===== config.mk =====
export PLATFORM = ihp-sg13g2
export DESIGN_NAME = frame_spill
export DESIGN_NICKNAME = d
export VERILOG_FILES = /design/src/rtl/frame_pkg.sv /design/src/rtl/spill_ram.sv /design/src/rtl/frame_spill.sv
export SDC_FILE = /design/constraint.sdc
export NUM_CORES = 2
export LEC_CHECK = 0
export BUFFER_PORTS_ARGS = -buffer_cell sg13g2_buf_4
export CAP_MARGIN = 20
export CORE_AREA = 20 20 733 736
export DETAILED_ROUTE_END_ITERATION = 16
export DIE_AREA = 0 0 753 756
export PLACE_DENSITY = 0.7
export SYNTH_ARGS = -nofsm -noshare
export SYNTH_HDL_FRONTEND = slang
export SYNTH_HIERARCHICAL = 1
export SYNTH_SLANG_ARGS = --single-unit
export TNS_END_PERCENT = 5

===== constraint.sdc =====
create_clock -name clk -period 2.4 [get_ports clk]
set_clock_uncertainty 0.05 [all_clocks]
set_input_delay 0.36 -clock clk [delete_from_list [all_inputs] [get_ports clk]]
set_output_delay 0.36 -clock clk [all_outputs]
set_load 0.02 [all_outputs]

===== src/rtl/frame_pkg.sv =====
// Shared constants and types for the frame spill stack.
package frame_pkg;

    localparam int WORD_W      = 16;
    localparam int FRAME_WORDS = 16;
    localparam int FRAME_W     = WORD_W * FRAME_WORDS;

    typedef enum logic [2:0] {
        IDLE,
        SAVE,
        LOAD,
        LWAIT,
        DONE
    } state_e;

    typedef enum logic [1:0] {
        OP_NOP,
        OP_SAVE,
        OP_LOAD
    } op_e;

endpackage


===== src/rtl/spill_ram.sv =====
// Single-port word RAM: synchronous write, registered 1-cycle read.
module spill_ram
    import frame_pkg::*;
#(
    parameter  int FRAMES = 8,
    localparam int AW     = $clog2(FRAMES * FRAME_WORDS)
) (
    input  logic              clk,
    input  logic              we,
    input  logic [AW-1:0]     addr,
    input  logic [WORD_W-1:0] wdata,
    output logic [WORD_W-1:0] rdata
);

    logic [WORD_W-1:0] mem_q [FRAMES*FRAME_WORDS];
    logic [WORD_W-1:0] rdata_q;

    // Contents are deliberately never reset.
    always_ff @(posedge clk) begin
        if (we) begin
            mem_q[addr] <= wdata;
        end
        rdata_q <= mem_q[addr];
    end

    assign rdata = rdata_q;

endmodule


===== src/rtl/frame_spill.sv =====
// Register-file frame stack spilling 256-bit frames to a word RAM.
// Define FRAME_SPILL_ERR_EN to add the sticky err port.
module frame_spill
    import frame_pkg::*;
#(
    parameter int FRAMES = 8
) (
    input  logic                    clk,
    input  logic                    reset,
    input  logic [FRAME_W-1:0]      fcOut,
    input  logic                    save_req,
    input  logic                    load_req,
    output logic [FRAME_W-1:0]      fcIn,
    output logic                    restore,
    output logic                    busy,
    output logic                    done,
    output logic [$clog2(FRAMES):0] depth
`ifdef FRAME_SPILL_ERR_EN
    ,
    output logic                    err
`endif
);

    localparam int DW = $clog2(FRAMES) + 1;
    localparam int FW = DW - 1;
    localparam int CW = $clog2(FRAME_WORDS);
    localparam int AW = FW + CW;

    state_e             state_q, state_d;
    op_e                op_q, op_d;
    logic [CW-1:0]      cnt_q, cnt_d;
    logic [DW-1:0]      depth_q, depth_d;
    logic [FRAME_W-1:0] sreg_q, sreg_d;
    logic [FRAME_W-1:0] fcin_q, fcin_d;
    logic               err_q, err_d;

    logic               full, empty, last;
    logic [DW-1:0]      fidx;
    logic               ram_we;
    logic [AW-1:0]      ram_addr;
    logic [WORD_W-1:0]  ram_rdata;

    assign full  = depth_q == DW'(FRAMES);
    assign empty = depth_q == '0;
    assign last  = cnt_q == CW'(FRAME_WORDS - 1);
    assign fidx  = (op_q == OP_LOAD) ? depth_q - DW'(1) : depth_q;

    always_ff @(posedge clk) begin
        if (reset) begin
            state_q <= IDLE;
            op_q    <= OP_NOP;
            cnt_q   <= '0;
            depth_q <= '0;
            sreg_q  <= '0;
            fcin_q  <= '0;
            err_q   <= 1'b0;
        end else begin
            state_q <= state_d;
            op_q    <= op_d;
            cnt_q   <= cnt_d;
            depth_q <= depth_d;
            sreg_q  <= sreg_d;
            fcin_q  <= fcin_d;
            err_q   <= err_d;
        end
    end

    always_comb begin
        state_d = state_q;
        unique case (state_q)
            IDLE: begin
                if (save_req) begin
                    state_d = full ? DONE : SAVE;
                end else if (load_req) begin
                    state_d = empty ? DONE : LOAD;
                end
            end
            SAVE:    if (last) state_d = DONE;
            LOAD:    if (last) state_d = LWAIT;
            LWAIT:   state_d = DONE;
            DONE:    state_d = IDLE;
            default: state_d = IDLE;
        endcase
    end

    always_comb begin
        op_d    = op_q;
        cnt_d   = cnt_q;
        depth_d = depth_q;
        sreg_d  = sreg_q;
        fcin_d  = fcin_q;
        err_d   = err_q;
        unique case (state_q)
            IDLE: begin
                cnt_d = '0;
                if (save_req) begin
                    op_d   = full ? OP_NOP : OP_SAVE;
                    sreg_d = fcOut;
                    err_d  = err_q | full;
                end else if (load_req) begin
                    op_d  = empty ? OP_NOP : OP_LOAD;
                    err_d = err_q | empty;
                end
            end
            SAVE: begin
                cnt_d  = cnt_q + CW'(1);
                sreg_d = sreg_q >> WORD_W;
                if (last) depth_d = depth_q + DW'(1);
            end
            LOAD: begin
                cnt_d = cnt_q + CW'(1);
                // First LOAD cycle has no read data yet.
                if (cnt_q != '0) begin
                    sreg_d = {ram_rdata, sreg_q[FRAME_W-1:WORD_W]};
                end
            end
            LWAIT: begin
                fcin_d  = {ram_rdata, sreg_q[FRAME_W-1:WORD_W]};
                depth_d = depth_q - DW'(1);
            end
            default: ;
        endcase
    end

    always_comb begin
        busy     = state_q != IDLE;
        done     = state_q == DONE;
        restore  = (state_q == DONE) && (op_q == OP_LOAD);
        ram_we   = state_q == SAVE;
        ram_addr = {fidx[FW-1:0], cnt_q};
    end

    spill_ram #(
        .FRAMES (FRAMES)
    ) u_ram (
        .clk   (clk),
        .we    (ram_we),
        .addr  (ram_addr),
        .wdata (sreg_q[WORD_W-1:0]),
        .rdata (ram_rdata)
    );

    assign fcIn  = fcin_q;
    assign depth = depth_q;
`ifdef FRAME_SPILL_ERR_EN
    assign err   = err_q;
`endif

endmodule


# ---- Yosys cells after proc, flatten, opt, wreduce, memory -nomap -nowiden
# Memories as Yosys holds them, arrays and structs flattened. A register that Yosys moved wholly into a read port is not among the register bits.
# Index checks and enable logic that the tools add are counted.
dict set report word_totals {
  mem_bits_rw 2048
  mem_count 1
  word_cells 56
  in_bits 260
  output_inout_bits 263
  reg_bits 525
}
dict set report op_classes {
  n_eq_ne 12
  add_sub_neg 3
  n_mux 20
  n_reduce_logical 14
}
# name words width read_ports rd_ports_with_merged_regs wr line
set memory_table {}
lappend memory_table {u_ram.mem_q 128 16 1 1 1 spill_ram.sv:15} ;# logic [WORD_W-1:0] mem_q [FRAMES*FRAME_WORDS];
# op count
set ops {}
lappend ops {{case mux 256 bit (3 select lines)} 1}
lappend ops {{2-to-1 mux 256 bit} 2}
lappend ops {{2-to-1 mux 3 bit} 7}
lappend ops {{case mux 4 bit (2 select lines)} 2}
lappend ops {{case mux 3 bit (4 select lines)} 1}
lappend ops {{adder 4 x 1 -> 4 bit, second input constant} 2}
lappend ops {{equality test 4 bit, second input constant} 2}
lappend ops {{inequality test 2 bit, second input constant} 4}
lappend ops {{equality test 3 x 2 -> 1 bit, second input constant} 2}
lappend ops {{2-to-1 mux 2 bit} 3}
lappend ops {{AND reduction 3 bit} 2}
lappend ops {{nonzero test 2 bit} 3}
lappend ops {{nonzero test 3 bit} 2}
lappend ops {{logical NOT 4 bit} 1}
lappend ops {{2-to-1 mux 4 bit} 1}
lappend ops {{AND reduction 2 bit} 2}
lappend ops {{nonzero test 4 bit} 1}
lappend ops {{subtractor 4 x 1 -> 4 bit, second input constant} 1}
lappend ops {{equality test 3 x 1 -> 1 bit, second input constant} 1}
lappend ops {{equality test 3 bit, second input constant} 1}
lappend ops {{logical NOT 3 bit} 1}
lappend ops {{2-to-1 mux 1 bit} 3}
lappend ops {{inequality test 3 bit, second input constant} 1}
lappend ops {{equality test 2 bit, second input constant} 1}
lappend ops {{2 further kinds} 2}

# ---- Depth between registers and ports, before layout
dict set report logic_depth {
  word_depth 5
  depth_mapped 15
  mapped_depth_nobuf 10
}

# ---- Modules after synthesis
# The synthesis kept the hierarchy.
# mod cells_per_inst area_each_um2 n_inst seq_area_each_um2
set by_module_without_submodules {}
lappend by_module_without_submodules {spill_ram 7049 180804.7 1 101112.9}
lappend by_module_without_submodules {frame_spill 2685 46961.4 1 25719.1}

# ---- Worst setup path after synthesis
# No wires, ideal clock.
dict set report synth_path {
  path_kind {flip-flop to flip-flop}
  from {register depth_q[0] (netlist: depth[0])}
  to {memory u_ram.mem_q[56][10]}
  arrival_time_ns 1.728
  setup_slack_ns 0.500
  required_ns 2.228
  synth_period_minus_slack_ns 1.900
  path_buffers 8
  setup_time_ns 0.122
  path_stages_with_launch 16
  path_cell_list {dfrbpq_1 > buf_1 > or2_1 > buf_1 > nor2_1 > xnor2_1 > buf_8 > nand2b_1 > buf_4 > or2_1 > buf_4 > buf_4 > nor2_1 > buf_4 > buf_8 > mux2_1}
}
dict set report synth_via {
  elab_chain_len 2
}
# element line
set synth_lines {}
lappend synth_lines {{start: declaration} frame_spill.sv:32} ;# logic [DW-1:0] depth_q, depth_d;
lappend synth_lines {{start signal: assignment} frame_spill.sv:61} ;# depth_q <= depth_d;
lappend synth_lines {{subtractor 4 x 1 -> 4 bit} n/a}
lappend synth_lines {{2-to-1 mux 3 bit} frame_spill.sv:46} ;# assign fidx = (op_q == OP_LOAD) ? depth_q - DW'(1) : depth_q;
lappend synth_lines {{via fidx[2]} frame_spill.sv:38} ;# logic [DW-1:0] fidx;
lappend synth_lines {{end: declaration} spill_ram.sv:15}
# The timed path passes the listed nets, and every way through them passes these cells.

==> flow_summary.yaml <==
clock_network:
  htree_levels: 6
  cts_tree: "built"
  cts_made_buffers: 397
  cts_buffer_depth: 4
  clkLatencyLatePin_ns: 0.46
  cts.sinks: 2589
  cts.clk_slew.worst_paths_ns: 0.02
  clockRootBuffer: "buf_16"
routing:
  routedWlPerCell_um: 42.6
  route.detailed.drc: 0
  viasPerCell: 6.41
  drt_first_iter_violations: 6979
  drt-total-wl_um: 610000
  dr.pass1.iters: 7
  num_vias: 91800
  ant_nets: 0
cells_and_area:
  mostFrequentLayoutCell: "tiehi"
  nets: 14600
  layout_common_cells: "tiehi (2589), dfrbpq_1 (2584), mux2_1 (2423)"
  regArea_mm2: 0.127
  multiInputGateArea_mm2: 0.0819
  drive_gt1_share_pct: 13.7
  fillers: 25200
  areaGrowthSynthToFinish_pct: 22.8
timing:
  finalSetupTns_ns: -0.225
  hold_viol: 0
  slew_headroom_pct: 66.3
  fin_ws_ns: -0.118
  fin_hold_ws_ns: 0.164
  period_needed_ns: 2.52
  rsz0062_at_grt: "yes"
  fmax_ghz: 0.397
  drv_slew: 0
  worst_pin_slew_ns: 0.845
  drv_fanout: 2
  fin_crit_sh_pct: 105
  setup_viol: 2
synthesis:
  synthCells: 9734
  synth.avg_cell_area_um2: 23.4
  synthTopCellsByArea: "dfrbpq_1 (56%), mux2_1 (19%), buf_8 (3.6%)"
  synthesis.area_mm2: 0.228
  ys_ff_latch: 2589
  dominantRegCellSynth: "dfrbpq_1"
  synthDistinctLibCells: 41
  yosysTopAreaCell: "dfrbpq_1"
  synth.yosys.warnings: 4
  seq_area_frac_synth_pct: 55.7
  synth_top_cell_area_share_pct: 55.7
power_and_ir_drop:
  powerDensity_mw_per_mm2: 437
  p_leak_nw: 16400
  peakVddDrop_v: 0.0190
run_status:
  failed_checks: "max-fanout violations, negative setup slack"
  status: "finished with violations"
floorplan:
  ios: 523
  dieArea_mm2: 0.569
  core_region_area_mm2: 0.507
  die_w_um: 753
  tap_cells: 0
  start_util_pct: 45.0
  fp-row-count: 188
  die_h_um: 756
placement:
  gp_congestion: 0.557
  dp_hpwl_um: 473000
  numPortBuffers: 522
setup_path:
  cp_slowest_cell: "o21ai_1"
  crit_fanout: 7
  worst_path_dominant_cell_family: "compound AO/OA/AOI/OAI gates"
  critPathBufInv: 3
  crit_path_max_incr_delay_ns: 0.41
  cp_cell_sequence: "and2_2 > buf_1 > buf_1 > a22oi_1 > a21oi_1 > o21ai_1 > buf_4 > o21ai_1 > a221oi_1 > nand4_1"
  worstSetupEndpointType: "flop"
  critPathLaunchType: "flop"
  cp_data_required_time_ns: 2.67
  path_class: "flop to flop"
  arrival_ns: 2.79
global_routing:
  antenna_found_initial: 8
  grt_util_all_layers_pct: 13.2
  grt_pass1_wl_um: 850000
  grt_overflow: 0
  grt_max_degree: 9
  grt_pass1_vias: 95000
min_path:
  hp-class: "primary input to flop"
run:
  maxCapViolCount: 0
[logic make-up after synthesis]
| kind of cell | Yosys count | share of synthesized area, % |
|---|---|---|
| DFF | 2589 | 55.7 |
| other | 2 | 0.00637 |
| muxes | 2558 | 21.6 |
| and+or+nand+nor | 1624 | 5.73 |
| AOI/OAI and AO/OA | 1776 | 8.58 |
| buffers and inverters | 1180 | 8.41 |
| xor gates and xnor gates | 5 | 0.0319 |
[worst register-to-register path: stages (launching register included)]
cell and delay (ns):
dfrbpq_2 0.27, and2_2 0.29, buf_1 0.17, buf_1 0.28, a22oi_1 0.16, a21oi_1 0.20
o21ai_1 0.41, buf_4 0.22, o21ai_1 0.06, a221oi_1 0.14, nand4_1 0.14
[worst paths after layout]
kind | startpoint | to | slack, ns | cells after the start
setup / recovery | cnt_q[0]$_SDFFE_PP0P_ | u_ram/rdata[10]$_DFF_P_ | -0.12 | 10
hold / removal | fcOut[24] | sreg_q[24]$_SDFFE_PP0P_ | 0.16 | 4
setup reg to reg | cnt_q[0]$_SDFFE_PP0P_ | u_ram/rdata[10]$_DFF_P_ | -0.12 | 10
hold reg to reg | sreg_q[226]$_SDFFE_PP0P_ | fcIn[210]$_SDFFE_PP0P_ | 0.25 | 2
[metrics by stage]
step                worst slack (ns)  cell area, µm²  utilization (%)  total power [mW]  instances
finish                        -0.118          280000             55.2               122      14300
global route                 -0.0940          280000             55.2               125      14300
CTS                          -0.0608          279000             55.1               121      14300
detailed placement            -0.336          257000             50.8              82.4      13700
global placement              -0.391          257000             50.8              82.0      13700
floorplan                      0.500          247000                -              75.4      12300
[state kept, by name, indices dropped and copies added (netlist names)]
name	count
u_ram/rdata	16
depth	4
sreg_q	256
u_ram/mem_q	2048
fcIn	256
state_q	3
cnt_q	4
op_q	2
[layout make-up]
type	count	share of cell area, %
Sequential cell	2589	45.4
Clock buffer	425	6.89
Clock inverter	2	0.00454
Antenna cell	8	0.0156
Inverter	40	0.0824
Timing Repair Buffer	2715	11.6
Multi-Input combinational cell	5963	29.3
Tie cell	2589	6.72
[power breakdown]
part	switching, mW	internal (mW)	total (mW)
logic	12.1	6.74	18.9
clock network	13.6	25.7	39.4
registers	2.07	62.0	64.1
[what timing repair did]
item | 4_1_cts | 5_1_grt
pin swaps | 11 | 22
endpoints found under the setup margin | 454 | 817
hold endpoints to repair | 136 | 0
resized for setup | 36 | 78
setup buffers | 20 | 12
hold buffers | 133 | 0
[cell usage after synthesis (57+ instances only)]
library cell,n
a21oi_1,452
a221oi_1,480
a22oi_1,408
buf_1,338
buf_16,79
buf_2,130
buf_4,250
buf_8,343
dfrbpq_1,2589
mux2_1,2424
mux4_1,134
nand2_1,618
nand2b_1,247
nand3_1,57
nor2_1,494
o21ai_1,412
[per-layer routing]
metal | wire length (µm) | GRT usage, % | up-vias
Metal3 | 291000 | 23.0 | 3490
Metal1 | - | - | 44000
Metal2 | 281000 | 29.1 | 44100
Metal5 | 3360 | 0.165 | -
Metal4 | 34200 | 0.992 | 180
Power figures use the tool's default switching activity.
